===== src/rtl/mic1_mem_ctrl.sv =====
// mic1_mem_ctrl: mic1 datapath <-> single-port word-addressed memory bus, with a 1-word fetch buffer.
// Latency: a fetch-buffer hit updates cpu_instr at the next edge. With immediate gnt/rvalid, a bus
// access returns on the 3rd edge after acceptance, or the 5th when a read is followed by a fetch miss.
// Backpressure: cpu_stall is high while the bus is busy. bus_req holds with stable addr/data until
// bus_gnt. A stuck access is abandoned after MAX_WAIT cycles in one state, and cpu_err pulses.
//
// Ports:
//   clk, reset             clock and synchronous active-high reset
//   cpu_addr/cpu_wdata     data word address (MAR) and write data (MDR)
//   cpu_read/write/fetch   CPU strobes, sampled only in IDLE
//   cpu_pc                 fetch byte address
//   cpu_rdata/cpu_instr    last read word / last fetched byte
//   cpu_stall/cpu_err      hold request / one-cycle error pulse
//   bus_*                  request/grant memory bus with separate read-data valid

module mic1_mem_ctrl #(
  parameter int ADDR_W   = 32,
  parameter bit FBUF_EN  = 1'b1,
  parameter int MAX_WAIT = 255
) (
  input  logic              clk,
  input  logic              reset,
  input  logic [31:0]       cpu_addr,
  input  logic [31:0]       cpu_wdata,
  input  logic              cpu_read,
  input  logic              cpu_write,
  input  logic              cpu_fetch,
  input  logic [31:0]       cpu_pc,
  output logic [31:0]       cpu_rdata,
  output logic [7:0]        cpu_instr,
  output logic              cpu_stall,
  output logic              cpu_err,
  output logic              bus_req,
  output logic              bus_we,
  output logic [ADDR_W-1:0] bus_addr,
  output logic [31:0]       bus_wdata,
  input  logic              bus_gnt,
  input  logic              bus_rvalid,
  input  logic [31:0]       bus_rdata
);

  localparam int CNT_W = $clog2(MAX_WAIT + 1);

  typedef enum logic [2:0] {
    IDLE   = 3'd0,
    D_REQ  = 3'd1,
    D_WAIT = 3'd2,
    F_REQ  = 3'd3,
    F_WAIT = 3'd4
  } state_t;

  state_t state_q, state_d;

  // Latched request
  logic [ADDR_W-1:0] addr_q;
  logic [31:0]       wdata_q;
  logic [ADDR_W-1:0] fword_q;
  logic [1:0]        lane_q;
  logic              pend_we;
  logic              pend_fetch;

  // Fetch buffer
  logic              fbuf_vld;
  logic [ADDR_W-1:0] fbuf_tag;
  logic [31:0]       fbuf_dat;

  logic [CNT_W-1:0]  tmo_cnt;

  logic [ADDR_W-1:0] addr_in;
  logic [ADDR_W-1:0] fword_in;
  logic              data_in;
  logic              hit_in;
  logic              wr_inval;
  logic              pend_hit;
  logic              tmo_reached;
  logic              timeout;

  // Size casts truncate or zero-extend, so any ADDR_W works.
  assign addr_in  = ADDR_W'(cpu_addr);
  assign fword_in = ADDR_W'(cpu_pc[31:2]);
  assign data_in  = cpu_read | cpu_write;
  assign hit_in   = FBUF_EN && fbuf_vld && (fbuf_tag == fword_in);

  // A granted write to the buffered word kills the buffer on the same edge.
  // So a fetch queued behind that write must not be treated as a hit.
  assign wr_inval = (state_q == D_REQ) && bus_gnt && pend_we && fbuf_vld && (addr_q == fbuf_tag);
  assign pend_hit = FBUF_EN && fbuf_vld && !wr_inval && (fbuf_tag == fword_q);

  assign tmo_reached = (tmo_cnt == CNT_W'(MAX_WAIT - 1));

  // Big-endian byte lane: pc[1:0]=0 selects the most significant byte.
  function automatic logic [7:0] sel_byte(input logic [31:0] w, input logic [1:0] lane);
    logic [7:0] b;
    case (lane)
      2'd0:    b = w[31:24];
      2'd1:    b = w[23:16];
      2'd2:    b = w[15:8];
      default: b = w[7:0];
    endcase
    return b;
  endfunction

  // State register and per-state timeout counter
  always_ff @(posedge clk) begin
    if (reset) begin
      state_q <= IDLE;
      tmo_cnt <= '0;
    end else begin
      state_q <= state_d;
      if (state_d != state_q || state_q == IDLE) tmo_cnt <= '0;
      else                                        tmo_cnt <= tmo_cnt + CNT_W'(1);
    end
  end

  // Next state and bus/stall outputs
  always_comb begin
    state_d   = state_q;
    bus_req   = 1'b0;
    bus_we    = 1'b0;
    bus_addr  = '0;
    bus_wdata = '0;
    cpu_stall = 1'b0;
    timeout   = 1'b0;
    case (state_q)
      IDLE: begin
        if (data_in) begin
          cpu_stall = 1'b1;
          state_d   = D_REQ;
        end else if (cpu_fetch && !hit_in) begin
          cpu_stall = 1'b1;
          state_d   = F_REQ;
        end
      end
      D_REQ: begin
        cpu_stall = 1'b1;
        bus_req   = 1'b1;
        bus_we    = pend_we;
        bus_addr  = addr_q;
        bus_wdata = pend_we ? wdata_q : 32'd0;
        if (bus_gnt) begin
          if (!pend_we)                    state_d = D_WAIT;
          else if (pend_fetch && !pend_hit) state_d = F_REQ;
          else                             state_d = IDLE;
        end else if (tmo_reached) begin
          timeout = 1'b1;
          state_d = IDLE;
        end
      end
      D_WAIT: begin
        cpu_stall = 1'b1;
        if (bus_rvalid) begin
          state_d = (pend_fetch && !pend_hit) ? F_REQ : IDLE;
        end else if (tmo_reached) begin
          timeout = 1'b1;
          state_d = IDLE;
        end
      end
      F_REQ: begin
        cpu_stall = 1'b1;
        bus_req   = 1'b1;
        bus_addr  = fword_q;
        if (bus_gnt) begin
          state_d = F_WAIT;
        end else if (tmo_reached) begin
          timeout = 1'b1;
          state_d = IDLE;
        end
      end
      F_WAIT: begin
        cpu_stall = 1'b1;
        if (bus_rvalid) begin
          state_d = IDLE;
        end else if (tmo_reached) begin
          timeout = 1'b1;
          state_d = IDLE;
        end
      end
      default: state_d = IDLE;
    endcase
  end

  // Request latch, fetch buffer and CPU-facing result registers
  always_ff @(posedge clk) begin
    if (reset) begin
      addr_q     <= '0;
      wdata_q    <= '0;
      fword_q    <= '0;
      lane_q     <= '0;
      pend_we    <= 1'b0;
      pend_fetch <= 1'b0;
      fbuf_vld   <= 1'b0;
      fbuf_tag   <= '0;
      fbuf_dat   <= '0;
      cpu_rdata  <= '0;
      cpu_instr  <= '0;
      cpu_err    <= 1'b0;
    end else begin
      cpu_err <= 1'b0;
      case (state_q)
        IDLE: begin
          if (data_in || cpu_fetch) begin
            addr_q     <= addr_in;
            wdata_q    <= cpu_wdata;
            fword_q    <= fword_in;
            lane_q     <= cpu_pc[1:0];
            pend_we    <= cpu_write;   // write wins over a simultaneous read
            pend_fetch <= cpu_fetch;
            if (cpu_read && cpu_write) cpu_err <= 1'b1;
            if (cpu_fetch && !data_in && hit_in) begin
              cpu_instr  <= sel_byte(fbuf_dat, cpu_pc[1:0]);
              pend_fetch <= 1'b0;
            end
          end
        end
        D_REQ: begin
          if (bus_gnt && pend_we) begin
            if (wr_inval) fbuf_vld <= 1'b0;
            if (pend_fetch && pend_hit) begin
              cpu_instr  <= sel_byte(fbuf_dat, lane_q);
              pend_fetch <= 1'b0;
            end
          end
        end
        D_WAIT: begin
          if (bus_rvalid) begin
            cpu_rdata <= bus_rdata;
            if (pend_fetch && pend_hit) begin
              cpu_instr  <= sel_byte(fbuf_dat, lane_q);
              pend_fetch <= 1'b0;
            end
          end
        end
        F_WAIT: begin
          if (bus_rvalid) begin
            fbuf_vld   <= FBUF_EN;
            fbuf_tag   <= fword_q;
            fbuf_dat   <= bus_rdata;
            cpu_instr  <= sel_byte(bus_rdata, lane_q);
            pend_fetch <= 1'b0;
          end
        end
        default: ;
      endcase
      // An abandoned access leaves rdata/instr alone but cannot trust the buffer.
      if (timeout) begin
        cpu_err    <= 1'b1;
        pend_we    <= 1'b0;
        pend_fetch <= 1'b0;
        fbuf_vld   <= 1'b0;
      end
    end
  end

endmodule


===== config.mk =====
export PLATFORM = asap7
export DESIGN_NAME = mic1_mem_ctrl
export DESIGN_NICKNAME = d
export VERILOG_FILES = /design/src/rtl/mic1_mem_ctrl.sv
export SDC_FILE = /design/constraint.sdc
export NUM_CORES = 1
export LEC_CHECK = 0
export ABC_CLOCK_PERIOD_IN_PS = 726
export BUFFER_PORTS_ARGS = -buffer_cell BUFx4_ASAP7_75t_R
export CAP_MARGIN = 10
export CORE_MARGIN = 1
export CORE_UTILIZATION = 58
export CORNER = WC
export CTS_CLUSTER_DIAMETER = 8
export DETAILED_ROUTE_END_ITERATION = 10
export PLACE_DENSITY = 0.88
export SYNTH_ARGS = -nofsm -noshare
export SYNTH_HDL_FRONTEND = slang
export SYNTH_SLANG_ARGS = --single-unit

===== constraint.sdc =====
# times in ps, capacitances in fF
create_clock -name clk -period 726 [get_ports clk]
set_clock_uncertainty 15 [all_clocks]
set_input_delay 72.6 -clock clk [delete_from_list [all_inputs] [get_ports clk]]
set_output_delay 72.6 -clock clk [all_outputs]
set_load 2 [all_outputs]

==> results of run 1 <==
## area by class of cell
| class | count | area (um2) | share of cell area [%] |
|---|---|---|---|
| multi-input cells | 841 | 90.0 | 41.9 |
| clock buffers | 47 | 7.04 | 3.28 |
| inverters | 117 | 5.16 | 2.40 |
| flip-flops and latches | 213 | 62.2 | 28.9 |
| well taps | 130 | 3.79 | 1.76 |
| clock inverters | 1 | 0.117 | 0.0543 |
| repair buffers | 537 | 46.6 | 21.7 |
## worst max path at each step
stage	startpoint	to	slack, ps
2_1_floorplan	fbuf_tag[29]$_SDFFE_PP0P_	cpu_instr[0]$_SDFFE_PP0P_	132
3_3_place_gp	cpu_pc[5]	cpu_stall	111
3_5_place_dp	fbuf_tag[29]$_SDFFE_PP0P_	cpu_stall	105
4_1_cts	fbuf_tag[13]$_SDFFE_PP0P_	cpu_stall	-8
5_1_grt	fbuf_tag[13]$_SDFFE_PP0P_	cpu_stall	-24
6_report	fbuf_tag[13]$_SDFFE_PP0P_	cpu_stall	-9
## metrics by stage
step | TNS, ps | utilization (%)
after CTS | -7.94 | 69.0
after detailed placement | 0 | 60.4
after global routing | -24.5 | 69.3
final | -9.05 | 69.3
after global placement | 0 | 60.4
after floorplan | 0 | -
## kinds of logic after synthesis
family,Yosys count
XOR/XNOR,78
buffers and inverters,445
AO/OA/AOI/OAI,357
flip-flops,213
AND/OR/NAND/NOR,406
## worst register-to-register path, stage delays in order, from the launching register on
cell and delay, ps:
DFFHQNx1 99, BUFx2 45, XOR2x2 40, OR4x1 62
OR5x1 73, OR4x1 74, OA21x2 50, AO221x1 53
OAI21x1 48, AND4x1 59
## per-layer routing
metal / part of all wire [%] / vias up
M1: - / 5298
M7: 0 / -
M5: 4.8 / 2
M6: 0.023 / 0
M2: 32 / 7488
M3: 49 / 1210
M4: 14 / 211
## power by group through the flow
stage | clock network (W) | registers, W | logic (W)
2_1_floorplan | 0 | 0.000339 | 0.000175
3_3_place_gp | 0 | 0.000343 | 0.000191
3_5_place_dp | 0 | 0.000343 | 0.000193
4_1_cts | 0.000243 | 0.000335 | 0.000213
5_1_grt | 0.000253 | 0.000336 | 0.000225
6_report | 0.000243 | 0.000335 | 0.000218
## synthesized netlist by cell type (2+ instances only)
| library cell | instances | area share [%] |
|---|---|---|
| AO221x1 | 10 | 0.80 |
| OAI21x1 | 4 | 0.26 |
| AO21x1 | 53 | 2.6 |
| AND5x1 | 4 | 0.26 |
| AO22x1 | 7 | 0.51 |
| INVx1 | 117 | 2.8 |
| AND2x2 | 23 | 1.1 |
| DFFHQNx1 | 213 | 34 |
| BUFx5 | 4 | 0.26 |
| AO32x1 | 6 | 0.39 |
| OAI22x1 | 6 | 0.48 |
| OR5x1 | 4 | 0.26 |
| OR2x2 | 41 | 2.0 |
| OA21x2 | 6 | 0.34 |
| AOI21x1 | 2 | 0.13 |
| BUFx2 | 316 | 13 |
| OR2x4 | 2 | 0.13 |
| XNOR2x2 | 39 | 3.4 |
| XNOR2x1 | 12 | 1.2 |
| BUFx3 | 5 | 0.24 |
| XOR2x2 | 26 | 2.3 |
| OR3x1 | 12 | 0.58 |
| BUFx6f | 3 | 0.24 |
| AND4x1 | 14 | 0.79 |
| NOR2x1 | 63 | 3.0 |
| AND3x1 | 6 | 0.29 |
| OR4x1 | 19 | 1.1 |
| NAND2x1 | 216 | 10 |
| OA211x2 | 258 | 17 |
## state kept, by name, indices dropped and copies added (netlist names)
signal and flops:
addr_q 32, cpu_rdata 32, fbuf_dat 32, wdata_q 32, fbuf_tag 30, fword_q 30
cpu_instr 8, tmo_cnt 8, state_q 3, lane_q 2, cpu_err 1, fbuf_vld 1
pend_fetch 1, pend_we 1
## repair_timing
item,4_1_cts,5_1_grt
hold buffers,252,9
setup buffers,16,3
endpoints found under the setup margin,26,30
pin swaps,3,0
cloned,0,0
hold endpoints to repair,154,9
gates resized for setup,2,1
==> results.md, run 1 <==
- Total stage count of the critical path: 8
- Crit path capture type: output pin
- Detailed Routing Iterations Pass 1: 4
- Die Wd: 19.7 um
- Vias in the first global route: 13200
- Root Driver: BUFx4
- Max-slew headroom: 25.6%
- Worst min-delay path class: input pin to flip-flop
- CTS Buffer Depth: 3
- Initial Utilization: 58.6%
- Row count: 65
- Clock sink count: 213
- Drt drc: 0
- Hold path startpoint: bus_gnt
- CTS clk-pin slew, worst paths: 24 ps
- Die height: 19.7 um
- Largest family of logic cells by synthesized area: compound AO/OA/AOI/OAI gates
- Maximum vdd drop: 1.66 mV
- Pwr/cell area: 3710 mW/mm2
- Final hold vios: 0
- Layout Nets: 1873
- Worst path bufs/invs: 1
- RSZ-0062 raised after global routing: true
- CP max FO: 2
- M3 GRT Util: 27.9%
- RR Endpoint: tmo_cnt[3]$_SDFF_PP0_
- WL M4: 618 um
- Status: complete, but fails checks
- Avg Synthesized Cell Area: 0.121 um2
- DP Wirelength: 2.79 mm
- WHS Path Cells: 3
- CP peak stage delay: 91 ps
- Simple-gate share of the synthesized area: 20.0%
- TritonCTS clock tree: built
- Synth cell types: 37
- Reg2Reg Depth: 9
- Total GRT Usage: 13.4%
- Global Route M2 Usage: 29.0%
- Placed Instance Area: 187 um2
- H-tree depth: 1
- First-pass GRT wire length: 6.77 mm
- Routed via count: 14200
- Seq cells post-synth: 213
- Die Area: 388 um2
- M4 usage: 4.38%
- Final ANT Viol Nets: 0
- Most frequent CP cell: OR4x1
- Vias per inst: 7.53
- Async SR Flop Fraction: 0%
- Ant diodes: 0
- Max Cap Viol: 0
- Worst slack, placed: 105 ps
- Synth warnings: 1
- TritonCTS Buffers: 28
- Initial detailed-routing violation count: 379
- Flop2flop setup slack: 80 ps
- Post-route cell area: 215 um2
- Max stage delay cell, worst path: DFFHQNx1
- Clock power frac: 30.6%
- Largest net degree at the start of global routing: 95
- Final Setup Violations: 1
- XOR/XNOR Fraction of Synth Area: 6.99%
- Fillcell total: 1292
- Wire length on M3: 2.18 mm
- CP Data Arrival Time: 647 ps
- Proportion of layout cells with a drive suffix above 1: 56.3%
- Slew Viols, Final: 0
- Delay-heaviest family, CP: simple AND/OR/NAND/NOR gates
- Failing checks: negative setup slack
- Avg WL per Cell: 2.35 um
- Worst hold slack: 10.7 ps
- Psw: 0.000223 W
- GR peak layer: M2
- Combinational group share of total power: 27.3%
- Mapped Nets: 1634
- Worst slew pin tran: 238 ps
- Synthesized netlist cell count: 1499
- Ys flop type: DFFHQNx1
- CP required: 638 ps
- Worst r2r src: fbuf_tag[5]$_SDFFE_PP0P_
- Core area: 310 um2
- Worst skew pair latency: 147 ps
- Fin crit period: 735 ps
- Crit Path Category: flip-flop to output pin
- M2 wire length: 1.42 mm
- Setup ws final: -9.05 ps
- Final worst path period share: 101%
- Commonest non-fill, non-tap cells in the layout: BUFx2 (294), OA211x2 (258), BUFx4 (244), NAND2x1 (216), DFFHQNx1 (210)
- Setup crit start kind: flip-flop
- Post-route insts no fill: 1886
- DRT Wirelength: 4.43 mm
- P_int: 0.000571 W
- Worst hold endpoint: state_q[1]$_SDFF_PP0_
- FMAX: 1360 MHz
- Netlist Area Pre-Place: 182 um2
- Buffers on Ports: 242
- Sequential Power Share: 42.1%
- Total power draw: 0.000796 W
- Commonest non-fill, non-tap cell in the layout: BUFx2
- Synthesis-to-layout area growth: 18.3%
- Register area share after synthesis: 34.2%
- I/O pin total: 243
- Sw frac: 28.0%
- Post-synthesis compound-gate area fraction: 22.5%
- Placed cells: 1558
- Post-synthesis adder-cell area fraction: 0%
- Leak: 2970 nW
- CP Cell Sequence: XNOR2x1 > OR4x1 > OR4x1 > OR5x1 > AO21x1 > AND2x2 > OR3x1 > BUFx4f
- GRT Residual Overflow: 0
- Routability Congestion: 0.596
(Power assumes the default switching activity.)
==> run 2, diff against run 1 <==
--- a/config.mk
+++ b/config.mk
@@ -8,12 +8,13 @@
 export ABC_CLOCK_PERIOD_IN_PS = 726
 export BUFFER_PORTS_ARGS = -buffer_cell BUFx4_ASAP7_75t_R
 export CAP_MARGIN = 10
-export CORE_MARGIN = 1
+export CORE_MARGIN = 1.5
 export CORE_UTILIZATION = 58
 export CORNER = WC
 export CTS_CLUSTER_DIAMETER = 8
 export DETAILED_ROUTE_END_ITERATION = 10
 export PLACE_DENSITY = 0.88
+export SKIP_CTS_REPAIR_TIMING = 1
 export SYNTH_ARGS = -nofsm -noshare
 export SYNTH_HDL_FRONTEND = slang
 export SYNTH_SLANG_ARGS = --single-unit
==> results.md, run 2 (synthesis results as in run 1) <==
- Total GRT Usage: 10.8%
- Max stage delay cell, worst path: DFFHQNx1
- Maximum vdd drop: 1.24 mV
- Final ANT Viol Nets: 0
- Worst slew pin tran: 259 ps
- Row count: 65
- Slew Viols, Final: 0
- Crit Path Category: flip-flop to output pin
- Status: complete, but fails checks
- M2 wire length: 1.50 mm
- Combinational group share of total power: 27.5%
- Buffers on Ports: 242
- Root Driver: BUFx4
- Delay-heaviest family, CP: simple AND/OR/NAND/NOR gates
- I/O pin total: 243
- Worst path bufs/invs: 1
- Sequential Power Share: 42.3%
- Synthesis-to-layout area growth: 18.4%
- Layout Nets: 1875
- DP Wirelength: 2.89 mm
- RSZ-0062 raised after global routing: true
- Worst min-delay path class: input pin to flip-flop
- Worst skew pair latency: 148 ps
- H-tree depth: 1
- Vias per inst: 7.52
- Die Wd: 20.7 um
- Initial Utilization: 58.6%
- Max-slew headroom: 19.1%
- Drt drc: 0
- CP max FO: 5
- Placed Instance Area: 187 um2
- WL M4: 679 um
- CP required: 638 ps
- Vias in the first global route: 11300
- Routability Congestion: 0.611
- FMAX: 1320 MHz
- Largest net degree at the start of global routing: 111
- Setup ws final: -30.8 ps
- First-pass GRT wire length: 6.06 mm
- Final Setup Violations: 1
- Routed via count: 14200
- Worst slack, placed: 106 ps
- Core Util, Final: 69.4%
- Final hold vios: 0
- Pwr/cell area: 3700 mW/mm2
- Setup crit start kind: flip-flop
- Fin crit period: 757 ps
- Ant diodes: 0
- Initial detailed-routing violation count: 366
- TritonCTS Buffers: 28
- DRT Wirelength: 4.64 mm
- Proportion of layout cells with a drive suffix above 1: 56.4%
- CP peak stage delay: 111 ps
- Leak: 2970 nW
- Crit path capture type: output pin
- CTS Buffer Depth: 3
- Most frequent CP cell: OR3x1
- P_int: 0.000569 W
- Sw frac: 28.0%
- GRT Residual Overflow: 0
- CP Data Arrival Time: 669 ps
- Clock power frac: 30.3%
- Avg WL per Cell: 2.46 um
- Commonest non-fill, non-tap cells in the layout: BUFx2 (297), OA211x2 (258), BUFx4 (244), NAND2x1 (216), DFFHQNx1 (210)
- CTS clk-pin slew, worst paths: 24 ps
- CP Cell Sequence: AO22x1 > OR3x1 > OR4x1 > OR5x1 > AO21x1 > AND2x2 > OR3x1 > BUFx6f
- TritonCTS clock tree: built
- Failing checks: negative setup slack
- Final worst path period share: 104%
- Die Area: 428 um2
- Max Cap Viol: 0
- Die height: 20.7 um
- Commonest non-fill, non-tap cell in the layout: BUFx2
- Post-route cell area: 215 um2
- Clock sink count: 213
- Psw: 0.000223 W
- Core area: 310 um2
- Wire length on M3: 2.28 mm
- Detailed Routing Iterations Pass 1: 4
==> run 2: path summary, 6_finish.rpt <==
path	start	to	slack (ps)	depth (start not counted)
setup / recovery	fbuf_tag[8]$_SDFFE_PP0P_	cpu_stall	-31	8
hold / removal	reset	state_q[2]$_SDFF_PP0_	13	5
setup reg to reg	fbuf_tag[13]$_SDFFE_PP0P_	tmo_cnt[6]$_SDFF_PP0_	76	9
hold reg to reg	tmo_cnt[0]$_SDFF_PP0_	tmo_cnt[0]$_SDFF_PP0_	95	1
==> run 2: power groups by stage <==
| stage | Clock, W | Sequential [W] | Combinational (W) |
|---|---|---|---|
| 6_report | 0.000240 | 0.000336 | 0.000218 |
| 5_1_grt | 0.000251 | 0.000337 | 0.000226 |
| 4_1_cts | 0.000240 | 0.000335 | 0.000194 |
| 3_5_place_dp | 0 | 0.000344 | 0.000193 |
| 3_3_place_gp | 0 | 0.000343 | 0.000191 |
| 2_1_floorplan | 0 | 0.000339 | 0.000175 |
==> run 2: metrics by stage <==
step,setup TNS (ps),total power [W],hold slack (ps),cells
finish,-30.8,0.000795,13.4,1890
global route,-52.3,0.000814,3.63,1890
CTS,-131,0.000769,-65.7,1607
detailed placement,0,0.000537,90.1,1557
global placement,0,0.000535,89.5,1557
floorplan,0,0.000514,48.9,1499
==> run 2: worst register-to-register path: cells and delay by family, from the launching register on <==
family          cells  stage delay, ps
xor+xnor            1              42
compound gates      3             149
simple gates        4             262
flops               1             104
buf+inv             1              47
==> run 2: final cells by class <==
type | count | area (um2)
Tap cell | 130 | 3.79
Sequential cell | 213 | 62.2
Multi-Input combinational cell | 841 | 90.0
Fill cell | 1251 | 94.9
Timing Repair Buffer | 539 | 46.8
Inverter | 117 | 5.16
Clock buffer | 49 | 7.06
Clock inverter | 1 | 0.0729
==> run 2: per-layer routing <==
layer | GRT usage, % | part of all wire (%)
M5 | 3.29 | 4.0
M3 | 20.4 | 49
M6 | 0 | 0
M7 | 0 | 0
M4 | 4.75 | 15
M2 | 24.3 | 32
==> run 3, diff against run 2 <==
--- a/config.mk
+++ b/config.mk
@@ -13,6 +13,8 @@
 export CORNER = WC
 export CTS_CLUSTER_DIAMETER = 8
 export DETAILED_ROUTE_END_ITERATION = 10
+export GPL_TIMING_DRIVEN = 0
+export HOLD_SLACK_MARGIN = 8.0
 export PLACE_DENSITY = 0.88
 export SKIP_CTS_REPAIR_TIMING = 1
 export SYNTH_ARGS = -nofsm -noshare
==> results.md, run 3 (synthesis results as in run 1) <==
- First-pass GRT wire length: 6.99 mm
- Die height: 20.7 um
- Avg WL per Cell: 2.38 um
- Wire length on M3: 2.38 mm
- Max-slew headroom: 63.8%
- RSZ-0062 raised after global routing: true
- Max Cap Viol: 0
- Die Wd: 20.7 um
- Synthesis-to-layout area growth: 25.8%
- Root Driver: BUFx4
- Core Util, Final: 73.7%
- TritonCTS clock tree: built
- CP required: 638 ps
- H-tree depth: 1
- Setup ws final: -27.9 ps
- Worst Setup SP: fbuf_tag[29]$_SDFFE_PP0P_
- FMAX: 1330 MHz
- Fin crit period: 754 ps
- Delay-heaviest family, CP: simple AND/OR/NAND/NOR gates
- Worst slew pin tran: 116 ps
- Vias per inst: 7.24
- DRT Wirelength: 4.96 mm
- M2 wire length: 1.65 mm
- Final Setup Violations: 1
- Worst path bufs/invs: 1
- Layout Nets: 2069
- CP Cell Sequence: XNOR2x1 > OR4x1 > OR4x1 > OR5x1 > AO21x1 > AND2x2 > OR3x1 > BUFx6f
- Slew Viols, Final: 0
- Worst r2r src: fbuf_tag[6]$_SDFFE_PP0P_
- Worst skew pair latency: 150 ps
- Proportion of layout cells with a drive suffix above 1: 60.5%
- Initial Utilization: 58.6%
- TritonCTS Buffers: 27
- Leak: 3360 nW
- Final ANT Viol Nets: 0
- Vias in the first global route: 13000
- WL M4: 743 um
- Commonest non-fill, non-tap cells in the layout: BUFx2 (494), OA211x2 (258), BUFx4 (242), NAND2x1 (216), DFFHQNx1 (213)
- Most frequent CP cell: OR4x1
- Placed cells: 1869
- CTS Buffer Depth: 3
- Pwr/cell area: 3520 mW/mm2
- Clock sink count: 213
- DP Wirelength: 3.59 mm
- Worst slack, placed: 91.9 ps
- Row count: 65
- Largest net degree at the start of global routing: 15
- Total GRT Usage: 12.6%
- Detailed Routing Iterations Pass 1: 4
- Crit path capture type: output pin
- Failing checks: negative setup slack
- Routability Congestion: 0.642
- GRT Residual Overflow: 0
- CP Data Arrival Time: 666 ps
- Ant diodes: 0
- Final worst path period share: 104%
- Core area: 310 um2
- Maximum vdd drop: 1.25 mV
- Buffers on Ports: 240
- Status: complete, but fails checks
- CP max FO: 4
- CTS clk-pin slew, worst paths: 24 ps
- Setup_tns: -27.9 ps
- Post-route cell area: 228 um2
- I/O pin total: 243
- Commonest non-fill, non-tap cell in the layout: BUFx2
- Post-route insts no fill: 2082
- CP peak stage delay: 108 ps
- Die Area: 428 um2
- Hold path startpoint: cpu_write
- Initial detailed-routing violation count: 314
- Drt drc: 0
- Routed via count: 15100
- Fillcell total: 1401
- Placed Instance Area: 210 um2
- Final hold vios: 0
- Crit Path Category: flip-flop to output pin
- Setup crit start kind: flip-flop
- Worst min-delay path class: input pin to flip-flop
- Max stage delay cell, worst path: DFFHQNx1
[run 3: cell count changes in the layout (fill, tap and decap cells not counted), sizes merged]
cell  previous run  this run
BUF            588       780
[run 3: worst paths after layout]
| kind | end | slack [ps] | cells after the start |
|---|---|---|---|
| worst max-delay path | cpu_stall | -28 | 8 |
| worst min-delay path | pend_we$_SDFFE_PP0P_ | 15 | 5 |
| worst max register to register | cpu_instr[1]$_SDFFE_PP0P_ | 53 | 10 |
| worst min register to register | tmo_cnt[0]$_SDFF_PP0_ | 93 | 1 |
[run 3: per-layer routing]
metal  global-route usage (%)  vias up
M7                          0        -
M6                          0        0
M5                       3.33        2
M4                       5.44      205
M3                       24.7     1262
M2                       28.0     7916
M1                          -     5692
[run 3: final cells by class]
type	count	area [um2]	share of cell area [%]
clock buffers	46	6.28	2.75
clock inverters	1	0.117	0.0511
plain buffers	328	24.4	10.7
repair buffers	406	36.6	16.0
multi-input cells	841	90.0	39.4
inverters	117	5.12	2.24
flip-flops and latches	213	62.1	27.2
well taps	130	3.79	1.66
[run 3: where the power goes]
part           switching, W  internal [W]
clock             0.0000999      0.000123
combinational      0.000108      0.000138
sequential        0.0000221      0.000311
[run 3: worst register-to-register path: stages (launching register included)]
cell and delay [ps]:
DFFHQNx1 97, BUFx2 46, XOR2x2 46, OR4x1 60
OR5x1 73, OR4x1 76, OR3x1 59, AO211x2 53
OR3x1 50, OA211x2 57, BUFx6f 27
[run 3: through the flow]
step	total power, W	hold slack (ps)
after floorplan	0.000514	48.9
after global placement	0.000573	85.3
after detailed placement	0.000575	85.8
after CTS	0.000790	-70.8
after global routing	0.000823	9.27
final	0.000805	15.5
